--- config.mk ---
export PLATFORM = ihp-sg13g2
export DESIGN_NAME = alu_issue_ctrl
export DESIGN_NICKNAME = d
export VERILOG_FILES = /design/src/rtl/alu_pkg.sv /design/src/rtl/alu_decode.sv /design/src/rtl/alu_issue_ctrl.sv
export SDC_FILE = /design/constraint.sdc
export NUM_CORES = 1
export LEC_CHECK = 0
export BUFFER_PORTS_ARGS = -buffer_cell sg13g2_buf_2
export CAP_MARGIN = 40
export CORE_AREA = 18 18 81 84
export DETAILED_ROUTE_END_ITERATION = 6
export DIE_AREA = 0 0 99 102
export SYNTH_ARGS = -nofsm -noshare
export SYNTH_HDL_FRONTEND = slang
export SYNTH_SLANG_ARGS = --single-unit
--- constraint.sdc ---
create_clock -name clk -period 1.6 [get_ports clk]
set_clock_uncertainty 0.2 [all_clocks]
set_input_delay 0.08 -clock clk [delete_from_list [all_inputs] [get_ports clk]]
set_output_delay 0.08 -clock clk [all_outputs]
set_load 0.01 [all_outputs]
--- src/rtl/alu_pkg.sv ---
// Shared ALU definitions: operation codes, instruction opcodes and the issue FSM states.
// Used by the issue controller, its decode table and the ALU datapath.
package alu_pkg;

    localparam logic [2:0] ALU_ADD = 3'd0;
    localparam logic [2:0] ALU_SUB = 3'd1;
    localparam logic [2:0] ALU_MUL = 3'd2;
    localparam logic [2:0] ALU_SHL = 3'd3;
    localparam logic [2:0] ALU_AND = 3'd4;
    localparam logic [2:0] ALU_OR  = 3'd5;
    localparam logic [2:0] ALU_NOT = 3'd6;
    localparam logic [2:0] ALU_XOR = 3'd7;

    localparam int OPC_RTYPE = 0;
    localparam int OPC_ADDI  = 1;

    typedef enum logic [1:0] {
        ST_IDLE = 2'd0,
        ST_HOLD = 2'd1,
        ST_MC   = 2'd2
    } issue_state_e;

endpackage

--- src/rtl/alu_decode.sv ---
// Pure combinational decode of (opcode, func) into the ALU control word.
// Anything not recognised is flagged illegal and takes the single-cycle path.
module alu_decode
    import alu_pkg::*;
#(
    parameter int OP_W   = 3,
    parameter int FN_W   = 4,
    parameter int CODE_W = 3
) (
    input  logic [OP_W-1:0]   opcode,
    input  logic [FN_W-1:0]   func,
    output logic [CODE_W-1:0] alu_code,
    output logic              src_imm,
    output logic              illegal,
    output logic              is_mul
);

    logic [31:0] opcode_ext;
    logic [31:0] func_ext;

    assign opcode_ext = 32'(opcode);
    assign func_ext   = 32'(func);

    always_comb begin
        alu_code = '0;
        src_imm  = 1'b0;
        illegal  = 1'b0;
        is_mul   = 1'b0;
        if (opcode_ext == 32'(OPC_ADDI)) begin
            alu_code = CODE_W'(ALU_ADD);
            src_imm  = 1'b1;
        end else if (opcode_ext == 32'(OPC_RTYPE)) begin
            case (func_ext)
                32'd0:   alu_code = CODE_W'(ALU_ADD);
                32'd1:   alu_code = CODE_W'(ALU_SUB);
                32'd2: begin
                    alu_code = CODE_W'(ALU_MUL);
                    is_mul   = 1'b1;
                end
                32'd3:   alu_code = CODE_W'(ALU_SHL);
                32'd4:   alu_code = CODE_W'(ALU_AND);
                32'd5:   alu_code = CODE_W'(ALU_OR);
                32'd6:   alu_code = CODE_W'(ALU_NOT);
                32'd7:   alu_code = CODE_W'(ALU_XOR);
                default: illegal  = 1'b1;
            endcase
        end else begin
            illegal = 1'b1;
        end
    end

endmodule

--- src/rtl/alu_issue_ctrl.sv ---
// Issue controller: accepts an instruction, registers its decoded control word and
// presents it downstream, stretching multiplies over MUL_CYCLES clocks.
module alu_issue_ctrl
    import alu_pkg::*;
#(
    parameter int OP_W       = 3,
    parameter int FN_W       = 4,
    parameter int CODE_W     = 3,
    parameter int MUL_CYCLES = 8
) (
    input  logic              clk,
    input  logic              rst_n,
    input  logic              in_valid,
    output logic              in_ready,
    input  logic [OP_W-1:0]   opcode,
    input  logic [FN_W-1:0]   func,
    output logic              out_valid,
    input  logic              out_ready,
    output logic [CODE_W-1:0] alu_code,
    output logic              src_imm,
    output logic              illegal,
    output logic              busy
);

    localparam int CNT_W = $clog2(MUL_CYCLES);

    issue_state_e       state_q, state_d;
    logic [CNT_W-1:0]   cnt_q, cnt_d;
    logic [CODE_W-1:0]  alu_code_q, alu_code_d;
    logic               src_imm_q, src_imm_d;
    logic               illegal_q, illegal_d;

    logic [CODE_W-1:0]  dec_code;
    logic               dec_imm;
    logic               dec_illegal;
    logic               dec_is_mul;
    logic               transfer;
    logic               load;

    alu_decode #(
        .OP_W   (OP_W),
        .FN_W   (FN_W),
        .CODE_W (CODE_W)
    ) u_decode (
        .opcode   (opcode),
        .func     (func),
        .alu_code (dec_code),
        .src_imm  (dec_imm),
        .illegal  (dec_illegal),
        .is_mul   (dec_is_mul)
    );

    // A held word can be replaced in the same edge it is consumed, giving back-to-back issue.
    assign in_ready = (state_q == ST_IDLE) || ((state_q == ST_HOLD) && out_ready);
    assign transfer = in_valid && in_ready;

    always_comb begin
        state_d    = state_q;
        cnt_d      = cnt_q;
        alu_code_d = alu_code_q;
        src_imm_d  = src_imm_q;
        illegal_d  = illegal_q;
        load       = 1'b0;

        case (state_q)
            ST_IDLE: begin
                load = transfer;
            end
            ST_HOLD: begin
                if (out_ready) begin
                    state_d = ST_IDLE;
                    load    = transfer;
                end
            end
            ST_MC: begin
                if (cnt_q == '0) begin
                    state_d = ST_HOLD;
                end else begin
                    cnt_d = cnt_q - CNT_W'(1);
                end
            end
            default: state_d = ST_IDLE;
        endcase

        if (load) begin
            alu_code_d = dec_code;
            src_imm_d  = dec_imm;
            illegal_d  = dec_illegal;
            if (dec_is_mul) begin
                state_d = ST_MC;
                cnt_d   = CNT_W'(MUL_CYCLES - 1);
            end else begin
                state_d = ST_HOLD;
            end
        end
    end

    always_ff @(posedge clk or negedge rst_n) begin
        if (!rst_n) begin
            state_q    <= ST_IDLE;
            cnt_q      <= '0;
            alu_code_q <= '0;
            src_imm_q  <= 1'b0;
            illegal_q  <= 1'b0;
        end else begin
            state_q    <= state_d;
            cnt_q      <= cnt_d;
            alu_code_q <= alu_code_d;
            src_imm_q  <= src_imm_d;
            illegal_q  <= illegal_d;
        end
    end

    assign out_valid = (state_q == ST_HOLD);
    assign busy      = (state_q == ST_MC);
    assign alu_code  = alu_code_q;
    assign src_imm   = src_imm_q;
    assign illegal   = illegal_q;

endmodule

* Word-level counts from Yosys, hierarchy flattened
Cells that the tools add are included.
** Storage, ports and cells
- Bits in registers :: 10
- Latch bits :: 0
- Bits in writable memories :: 0
- Bits in read-only memories :: 0
- Output and inout port bits :: 8
- Memories :: 0
** Operators by class
- $add $sub $neg :: 1
- Multiply operators :: 0
- Divide/modulo/power cells :: 0
- Magnitude comparators :: 0
- Equal/unequal tests :: 13
- Shift operators :: 0
- Multiplexer cells :: 21
- Bitwise gates (word level) :: 0
- Reduce and logical (&&, ||, !) cells :: 9
** Operators by type and width (number)
- $logic_not 32->1 :: 2
- $pmux 3 s7 :: 1
- $mux 3 :: 6
- $eq 4x3->1 const B :: 4
- $eq 4x2->1 const B :: 2
- $mux 1 :: 8
- $mux 2 :: 4
- $reduce_or 8->1 :: 1
- $ne 3x1->1 const B :: 2
- $pmux 2 s3 :: 1
- $eq 4x1->1 const B :: 1
- $eq 3x1->1 const B :: 1
- $logic_not 3->1 :: 1
- $reduce_and 3->1 :: 1
- $sub 3x1->3 const B :: 1
- $eq 2x1->1 const B :: 1
- $eq 2x2->1 const B :: 1
- $logic_and 1x1->1 :: 2
- $logic_not 2->1 :: 1
- $ne 2x2->1 const B :: 1
- $pmux 1 s2 :: 1
- $logic_or 1x1->1 :: 1

* Longest topological paths before layout
Gate-level depths: netlist (run 1).
- Depth in word-level cells :: 8
- Gate-level depth with buffers :: 5
- Gate-level depth less buffers :: 4

* Cells and area by module
From an unflattened synthesis (run 1), not the netlist that was laid out.
** Unflattened totals
- Cell total of the unflattened synthesis :: 48
- Area total of the unflattened synthesis :: 912.6 um^2
** Modules (own cells, without submodules)
- alu_issue_ctrl :: times used 1, cells an instance 39, area an instance 818.3 um^2
- alu_decode :: times used 1, cells an instance 9, area an instance 94.3 um^2

* Worst setup path after synthesis (run 1)
No wires, ideal clock.
- Path type :: flip-flop to flip-flop
- Start :: register state_q[0]
- End :: register illegal_q (netlist: illegal)
- Arrival time :: 0.647 ns
- Slack :: 0.631 ns
- Stages on the path, launching flop included :: 5
- Path buffers :: 1
- Cells stage by stage :: dfrbpq_1 nor2b_1 nor3_2 buf_2 mux2_1
** On the way
- Longest elaborated chain between the ends :: 6
- Elaborated cells between the ends (all ways) :: 7
- Those cells by class :: 1 x eq/ne; 2 x mux; 4 x reduce/logical
** Ends and longest elaborated chain
- from (decl) :: RTL line alu_issue_ctrl.sv:27 : issue_state_e state_q, state_d;
- from (signal assigned) :: RTL line alu_issue_ctrl.sv:106 : state_q <= state_d;
- $eq 2x1->1 :: RTL line alu_issue_ctrl.sv:54, alu_issue_ctrl.sv:65
- $logic_and 1x1->1 :: RTL line alu_issue_ctrl.sv:54 : assign in_ready = (state_q == ST_IDLE) || ((state_q == ST_HOLD) && out_ready);
- $logic_or 1x1->1 :: RTL line alu_issue_ctrl.sv:54
- $logic_and 1x1->1 :: RTL line alu_issue_ctrl.sv:55 : assign transfer = in_valid && in_ready;
- $mux 1 :: RTL line alu_issue_ctrl.sv:70 : if (out_ready) begin
- $pmux 1 s2 * :: RTL line alu_issue_ctrl.sv:65 : case (state_q)
- to (signal assigned) :: RTL line alu_issue_ctrl.sv:110 : illegal_q <= illegal_d;
- to (decl) :: RTL line alu_issue_ctrl.sv:31 : logic illegal_q, illegal_d;
Every way passes the cells marked *; elsewhere a longest branch is shown, timed or not.
A chain may end at the register's enable or synchronous reset.

* Worst setup path after layout (run 1)
- Start :: input port in_valid
- End :: register alu_code_q[1] (netlist: alu_code[1])
** On the way
- Longest elaborated chain between the ends :: 3
** Ends and longest elaborated chain
- from (decl) :: RTL line alu_issue_ctrl.sv:13 : input logic in_valid,
- $logic_and 1x1->1 * :: RTL line alu_issue_ctrl.sv:55
- $mux 1 :: RTL line alu_issue_ctrl.sv:70
- $pmux 1 s2 * :: RTL line alu_issue_ctrl.sv:65
- to (signal assigned) :: RTL line alu_issue_ctrl.sv:108 : alu_code_q <= alu_code_d;
- to (decl) :: RTL line alu_issue_ctrl.sv:29 : logic [CODE_W-1:0] alu_code_q, alu_code_d;
Marks and branches as above.

==> results.ini, run 1 <==
[layout]
n_fill_cell = 277
fin_cells = 86
n_antenna_cell = 0
drive_above_1_share_pct = 29.1
register_area_um2 = 490
post-route-cell-area_mm2 = 0.00125
mostFrequentLayoutCells = buf_2, dfrbpq_1, dlygate4sd3_1
multiInputGateArea_um2 = 332
nets = 99
syn_to_final_growth_pct = 41.9
layout_commonest_cell = buf_2

[floorplanning]
io_pins = 19
n_tap_cell = 0
chipWidth_um = 99
start_util_pct = 21.9
dieArea_mm2 = 0.0101
coreArea_mm2 = 0.00401
die_h_um = 102
placementRows = 17

[cts]
cts_sinks = 10
cts_max_level = 1
numCtsBuffers = 3
cts_tree = built
root_buffer = buf_2
insertion_delay_ns = 0.16
cts_buffer_depth = 2
path_clk_slew_ns = 0.06
postCtsSetupBuffers = 0

[yosys]
avgSynthCellArea_um2 = 16.6
synth_cell_type_count = 18
ys_seq_area_share_pct = 55.7
syn_area_um2 = 880
synthCells = 53
synth_fp_nets = 64
yosys_register_bits = 10
ys_warn_count = 1

[setup_path]
start_kind = input pin
crit_path_max_fanout = 8
cp-end-kind = flip-flop
ff2ff_path_depth = 6
criticalPathCategory = in2reg
crit_required_ns = 1.44
worstPathArrival_ns = 1.36

[power_and_ir_drop]
p_leak_nw = 178
pwr_density_cell_mw_per_mm2 = 444
power.total_uw = 554
irDropWorstVdd_uv = 2330

[timing]
setup_viol = 0
timing.fmax_mhz = 658
timing.final.max_slew_violations = 0
rsz0062_at_grt = false
period_minus_slack_ns = 1.52
drv_fanout = 0
setup_tns_ns = 0
final-hold-violation-count = 0
setup_slack_ns = 0.0798
maxSlewHeadroom_pct = 90.9
min_period_over_period_pct = 95.0
worstMarginPinSlew_ns = 0.228

[status]
run_status = complete, no violations

[drt]
viasPerCell = 5.21
ant_nets = 0
dr_total_vias = 448
drtPass1Iterations = 4
routedWlPerCell_um = 21.3
wirelength_um = 1830
route.detailed.drc = 0
drt_iter0_drc = 19

[placement]
dp_cells = 73
io_buffer_count = 18
dp_slack_ns = 0.497
gp_congestion = 0.523
dpl-instance-area_mm2 = 0.00106
post-dp-hpwl_um = 1450

[global_route]
overflow = 0
antenna_found_initial = 0
grt_max_degree = 9
grt_pass1_wl_um = 2980
grt_pass1_vias = 495
track_usage_pct = 2.76

[job]
cap_violations = 0

[worst_hold_path]
hold_path.class = in2reg
holdPathStages = 4

==> final cells by class <==
cell class | instances | area share [%]
Timing Repair Buffer | 31 | 28.1
Multi-Input combinational cell | 33 | 26.6
Sequential cell | 10 | 39.2
Clock buffer | 3 | 2.18
Inverter | 9 | 3.92
==> repair_timing <==
action,CTS,global route
endpoints found under the setup margin,0,4
hold buffers,10,0
resized for setup,0,1
endpoints found under the hold margin,14,0
==> registers in the layout, summed over array words and instances (netlist names) <==
signal,flops
illegal,1
cnt_q,3
src_imm,1
alu_code,3
state_q,2
==> critical path, stage by stage <==
cell and delay, ns:
dlygate4sd3_1 0.34, buf_2 0.07, inv_1 0.03, nor3_2 0.12, buf_2 0.16, nand3_1 0.09, dlygate4sd3_1 0.41, o21ai_1 0.04
==> layer usage <==
metal,wire length [um],part of all wire [%],track usage [%]
Metal5,0,0,0
Metal4,2,0.11,0
Metal3,868,47,4.65
Metal2,958,52,6.58
==> path summary, 6_finish.rpt <==
| check | startpoint | endpoint | slack (ns) |
|---|---|---|---|
| setup / recovery | in_valid | alu_code[1] | 0.08 |
| hold / removal | out_ready | state_q[0] | 0.008 |
| setup reg to reg | state_q[0] | alu_code[1] | 0.16 |
| hold reg to reg | alu_code[0] | alu_code[0] | 0.11 |
| max in group asynchronous | rst_n | alu_code[0] | 0.68 |
| min in group asynchronous | rst_n | src_imm | 0.30 |
==> logic make-up after synthesis <==
group	Yosys count	synth area share (%)
buffers and inverters	10	6.60
and+or+nand+nor	21	24.1
AOI/OAI and AO/OA	11	11.5
DFF	10	55.7
muxes	1	2.06
==> cells in the mapped netlist, drive strengths merged <==
cell	n	area (um^2)
a21oi	2	18.1
nor3	4	43.5
o21ai	8	72.6
inv	9	49.0
nor2	4	29.0
nand2b	1	9.07
dfrbpq	10	490
nand2	2	18.1
nand3	5	45.4
buf	1	9.07
or4	1	14.5
nor4	1	21.8
and3	1	12.7
mux2	1	18.1
a22oi	1	10.8
nor2b	2	18.1
==> where the power goes <==
group	internal [mW]	switching, mW
registers	0.373	0.0187
clock network	0.0373	0.0513
logic	0.0414	0.0324
==> metrics by stage <==
| stage | utilization (%) | hold slack (ns) |
|---|---|---|
| 2_1_floorplan | - | -0.0230 |
| 3_3_place_gp | 26.3 | 0.0570 |
| 3_5_place_dp | 26.3 | 0.0638 |
| 4_1_cts | 31.1 | 0.0113 |
| 5_1_grt | 31.1 | 0.0282 |
| 6_report | 31.1 | 0.00810 |
Power figures use the tool's default switching activity.
==> run 2: changes to the inputs <==
Clock period 1.6 ns to 1.9 ns, I/O delays scaled along.
==> run 2 against run 1 <==
  * Worst setup slack improved by 0.31 ns
  * Sequential share of layout area increased by 0.82 points
  * Register-to-register slack improved by 0.23 ns
  * Flip-flop and latch count unchanged
  * Cell count decreased by 2.3%
  * Clock power decreased by 19%
  * Combinational power decreased by 19%
  * First-iteration DRC count decreased by 5.3%
  * Clock-buffer cell count unchanged
  * Utilization decreased by 0.63 points
  * Sequential power decreased by 16%
  * Non-clock buffer count decreased by 2
  * Critical path type is now reg2reg
==> results.ini, run 2 (synthesis results as in run 1) <==
[status]
run_status = complete, no violations

[setup_path]
crit_path_max_fanout = 8  ; unchanged
cp-end-kind = flip-flop
start_kind = flip-flop
worstPathArrival_ns = 1.33  ; -0.03 ns
criticalPathCategory = reg2reg
crit_required_ns = 1.72  ; +0.28 ns

[cts]
path_clk_slew_ns = 0.05  ; about the same
root_buffer = buf_2
numCtsBuffers = 3  ; unchanged
cts_sinks = 10  ; unchanged
cts_tree = built
cts_buffer_depth = 2  ; unchanged
insertion_delay_ns = 0.15  ; about the same
cts_max_level = 1  ; unchanged
cts_resized = 0  ; unchanged

[global_route]
grt_pass1_vias = 494  ; -0.20%
track_usage_pct = 2.66  ; -0.10 points
overflow = 0  ; unchanged
grt_max_degree = 9  ; unchanged
grt_use_metal3_pct = 4.72  ; +0.074 points
grt_pass1_wl_um = 2860  ; -4.1%
use_metal4_pct = 0  ; unchanged
grt.busiest_layer = Metal2
antenna_found_initial = 0  ; unchanged
grtUsagemetal2_pct = 6.02  ; -0.56 points

[job]
cap_violations = 0  ; unchanged

[power_and_ir_drop]
p_leak_nw = 180  ; +1.2%
pwr_density_cell_mw_per_mm2 = 378  ; -15%
irDropWorstVdd_uv = 1810  ; -23%

[timing]
timing.final.max_slew_violations = 0  ; unchanged
setup_tns_ns = 0  ; unchanged
min_period_over_period_pct = 79.4
period_minus_slack_ns = 1.51
drv_fanout = 0  ; unchanged
final-hold-violation-count = 0  ; unchanged
timing.fmax_mhz = 663
maxSlewHeadroom_pct = 91.5  ; +0.60 points
worstMarginPinSlew_ns = 0.213  ; -0.0151 ns
setup_viol = 0  ; unchanged
rsz0062_at_grt = false

[floorplanning]
coreArea_mm2 = 0.00401  ; unchanged
chipWidth_um = 99  ; unchanged
die_h_um = 102  ; unchanged
n_tap_cell = 0  ; unchanged
io_pins = 19  ; unchanged
dieArea_mm2 = 0.0101  ; unchanged
start_util_pct = 21.9  ; unchanged
placementRows = 17  ; unchanged

[layout]
syn_to_final_growth_pct = 39.0
final_util_pct = 30.5  ; -0.63 points
nets = 97  ; -2.0%
n_antenna_cell = 0  ; unchanged
mostFrequentLayoutCells = buf_2, dfrbpq_1, inv_1, dlygate4sd3_1, o21ai_1
drive_above_1_share_pct = 28.6  ; -0.50 points
layout_commonest_cell = buf_2

[drt]
ant_nets = 0  ; unchanged
drt_iter0_drc = 18  ; -1
routedWlPerCell_um = 21.3  ; about the same
drtPass1Iterations = 4  ; unchanged
route.detailed.drc = 0  ; unchanged
viasPerCell = 5.27  ; +1.2%
wirelength_um = 1790  ; -2.4%
dr_total_vias = 443  ; -1.1%

[placement]
gp_congestion = 0.523  ; about the same
post-dp-hpwl_um = 1410  ; -2.4%
io_buffer_count = 18  ; unchanged

[worst_hold_path]
hold_path.class = in2reg

run 2: changes by cell type in the layout (fill, tap and decap cells not counted):
cell / before / now
dlygate4sd3_1: 10 / 9
buf_2: 22 / 21
run 2: what timing repair did:
item / CTS / global route
hold buffers: 9 / 0
setup endpoints to repair: 0 / 0
endpoints found under the hold margin: 9 / 0
setup buffers: 0 / 0
run 2: path summary, 6_finish.rpt:
path	start	endpoint	slack, ns	cells after the start
min	in_valid	state_q[0]	0.01	5
max in group asynchronous	rst_n	alu_code[0]	0.97	3
max	state_q[0]	alu_code[0]	0.39	6
max reg2reg	state_q[0]	alu_code[0]	0.39	6
min in group asynchronous	rst_n	src_imm	0.32	2
min reg2reg	src_imm	src_imm	0.11	2
run 2: per-stage QoR:
stage                     hold slack (ns)  power (mW)  std cells  setup WS (ns)  cell area (um^2)
final                              0.0107       0.462         84          0.391              1220
after global routing              0.00431       0.483         84          0.290              1220
after CTS                         0.00681       0.467         84          0.405              1220
after detailed placement           0.0743       0.387         72          0.783              1050
after global placement             0.0782       0.384         72          0.819              1050
after floorplan                  -0.00799       0.360         53          0.931               880
run 2: cell type report:
type	count	area, um^2
Timing Repair Buffer	29	325
Clock buffer	3	27.2
Fill cell	274	2790
Sequential cell	10	490
Multi-Input combinational cell	33	332
Inverter	9	49.0
run 2: per-layer routing:
metal   vias up  wire length, um  share of wire, %
Metal2      192              868                49
Metal5        -                0                 0
Metal1      248                -                 -
Metal4        0               29               1.6
Metal3        3              887                50
run 2: report_power, final:
group	total [mW]	switching (mW)	internal [mW]
registers	0.330	0.0159	0.314
logic	0.0597	0.0268	0.0329
clock network	0.0716	0.0401	0.0314
total	0.462	0.0829	0.379
run 2: critical path: stages (launching register included):
cell	delay (ns)
dfrbpq_1	0.19
nor2b_1	0.10
nor3_2	0.14
buf_1	0.20
nand3_1	0.11
dlygate4sd3_1	0.40
o21ai_1	0.04
==> run 3: changes to the inputs <==
Clock period 1.9 ns to 1.4 ns, I/O delays scaled along.
==> run 3 against run 2 <==
  * Die area stayed put
  * Clock power is 36% higher
  * Combinational power is 51% higher
  * Utilization is 0.59 points higher
  * Final area is 1.9% higher
==> results.ini, run 3 (synthesis results as in run 1) <==
[status]
run_status = complete, no violations

[drt]
route.detailed.drc = 0  ; unchanged
wl_metal2_um = 967  ; +11%
ant_nets = 0  ; unchanged
dr_wl_metal4_um = 18  ; -38%
drtPass1Iterations = 4  ; unchanged
viasPerCell = 5.20  ; -1.4%
routedWlPerCell_um = 21.5  ; +1.2%
drt_iter0_drc = 9  ; -9
wirelength_um = 1850  ; +3.6%
wl_metal3_um = 864  ; -2.6%
dr_total_vias = 447  ; +0.90%

[power_and_ir_drop]
p_sw_share_pct = 18.2  ; +0.21 points
p_int_uw = 521  ; +37%
combPwrFrac_pct = 14.2  ; +1.3 points
p_leak_nw = 179  ; -0.79%
irDropWorstVdd_uv = 2800  ; +55%
pwr_density_cell_mw_per_mm2 = 510  ; +35%
p_clk_share_pct = 15.3  ; -0.2 points
power_frac_seq_pct = 70.5  ; -1.1 points
p_sw_uw = 116  ; +39%

[layout]
layout_commonest_cell = buf_2
syn_to_final_growth_pct = 41.6
post-route-cell-area_mm2 = 0.00125  ; +1.9%
mostFrequentLayoutCells = buf_2, dfrbpq_1, dlygate4sd3_1
n_antenna_cell = 0  ; unchanged
n_fill_cell = 275  ; +0.36%
drive_above_1_share_pct = 27.9  ; -0.66 points
nets = 99  ; +2.1%

[floorplanning]
dieArea_mm2 = 0.0101  ; unchanged
start_util_pct = 21.9  ; unchanged
placementRows = 17  ; unchanged
n_tap_cell = 0  ; unchanged
chipWidth_um = 99  ; unchanged
die_h_um = 102  ; unchanged
coreArea_mm2 = 0.00401  ; unchanged
io_pins = 19  ; unchanged

[cts]
cts_tree = built
path_clk_slew_ns = 0.05  ; about the same
cts_sinks = 10  ; unchanged
numCtsBuffers = 3  ; unchanged
postCtsSetupBuffers = 0  ; unchanged
insertion_delay_ns = 0.15  ; about the same
cts_max_level = 1  ; unchanged
root_buffer = buf_2
cts_buffer_depth = 2  ; unchanged

[setup_path]
slowest_stage = dlygate4sd3_1
cp-end-kind = flip-flop
criticalPathCategory = in2reg
ff2ff_path_depth = 4  ; -2
crit_path_max_fanout = 5  ; -3
r2r_slack_ns = 0.30  ; -0.09 ns
start_kind = input pin
reg2reg_to = illegal
path_cells = dlygate4sd3_1 -> buf_2 -> nor4_2 -> and3_1 -> nand2_2 -> o21ai_1
worstPathArrival_ns = 1.11  ; -0.22 ns
crit_path_max_incr_delay_ns = 0.36  ; -0.04 ns
r2r-start = state_q[0]
crit_required_ns = 1.23  ; -0.49 ns

[timing]
worstMarginPinSlew_ns = 0.246  ; +0.0327 ns
period_minus_slack_ns = 1.28
final-hold-violation-count = 0  ; unchanged
min_period_over_period_pct = 91.6
maxSlewHeadroom_pct = 90.2  ; -1.3 points
rsz0062_at_grt = false
timing.final.max_slew_violations = 0  ; unchanged
timing.fmax_mhz = 780
setup_tns_ns = 0  ; unchanged
drv_fanout = 0  ; unchanged
setup_viol = 0  ; unchanged

[global_route]
grt_max_degree = 9  ; unchanged
overflow = 0  ; unchanged
antenna_found_initial = 0  ; unchanged
track_usage_pct = 2.72  ; +0.063 points
grt_pass1_wl_um = 2990  ; +4.5%
grt_pass1_vias = 486  ; -1.6%

[worst_hold_path]
hold_path.class = reg2reg
holdPathStages = 2  ; -3
min_to = alu_code[0]
min-delay-start = alu_code[0]

[placement]
io_buffer_count = 18  ; unchanged
gp_congestion = 0.523  ; unchanged
dpl-instance-area_mm2 = 0.00106  ; +0.69%
post-dp-hpwl_um = 1470  ; +4.1%

[job]
cap_violations = 0  ; unchanged

==> run 3: how the worst max path moves through the flow <==
stage / start / end / slack [ns] / cells after the start
4_1_cts: opcode[0] / cnt_q[2] / 0.13 / 6
2_1_floorplan: state_q[0] / illegal / 0.43 / 4
3_3_place_gp: state_q[0] / illegal / 0.35 / 4
6_report: opcode[0] / cnt_q[2] / 0.12 / 6
5_1_grt: opcode[0] / cnt_q[2] / 0.04 / 6
3_5_place_dp: state_q[0] / alu_code[1] / 0.32 / 5
==> run 3: stage by stage <==
stage / utilization, % / std cells / hold slack (ns) / worst slack, ns / power (mW)
4_1_cts: 31.1 / 86 / 0.111 / 0.134 / 0.642
3_3_place_gp: 26.3 / 73 / 0.0470 / 0.348 / 0.522
5_1_grt: 31.1 / 86 / 0.137 / 0.0393 / 0.666
3_5_place_dp: 26.3 / 73 / 0.0535 / 0.315 / 0.528
6_report: 31.1 / 86 / 0.107 / 0.118 / 0.636
2_1_floorplan: - / 53 / -0.0330 / 0.431 / 0.489
==> run 3: critical path, delay by kind of cell <==
kind	cells	cell delay, ns
compound gates	1	0.05
buf+inv	2	0.45
simple gates	3	0.55
==> run 3: final cells by class <==
class / instances / area, um^2 / area share (%)
flip-flops and latches: 10 / 490 / 39.3
multi-input cells: 33 / 332 / 26.6
inverters: 9 / 49.0 / 3.93
repair buffers: 31 / 348 / 27.9
clock buffers: 3 / 27.2 / 2.18
==> run 3: power groups by stage <==
stage	registers, mW	clock network, mW	logic, mW
CTS	0.448	0.104	0.0908
detailed placement	0.454	0	0.0739
global placement	0.452	0	0.0708
finish	0.449	0.0976	0.0901
global route	0.450	0.117	0.0987
floorplan	0.451	0	0.0383
==> run 3: routing by layer <==
layer | vias up | part of all wire [%] | GRT usage (%)
Metal1 | 252 | - | -
Metal2 | 193 | 52 | 6.49
Metal3 | 2 | 47 | 4.57
Metal4 | 0 | 0.97 | 0
Metal5 | - | 0 | 0
==> run 3: timing repair <==
action,4_1_cts,5_1_grt
hold buffers,10,0
resized for setup,0,0
hold endpoints to repair,14,0
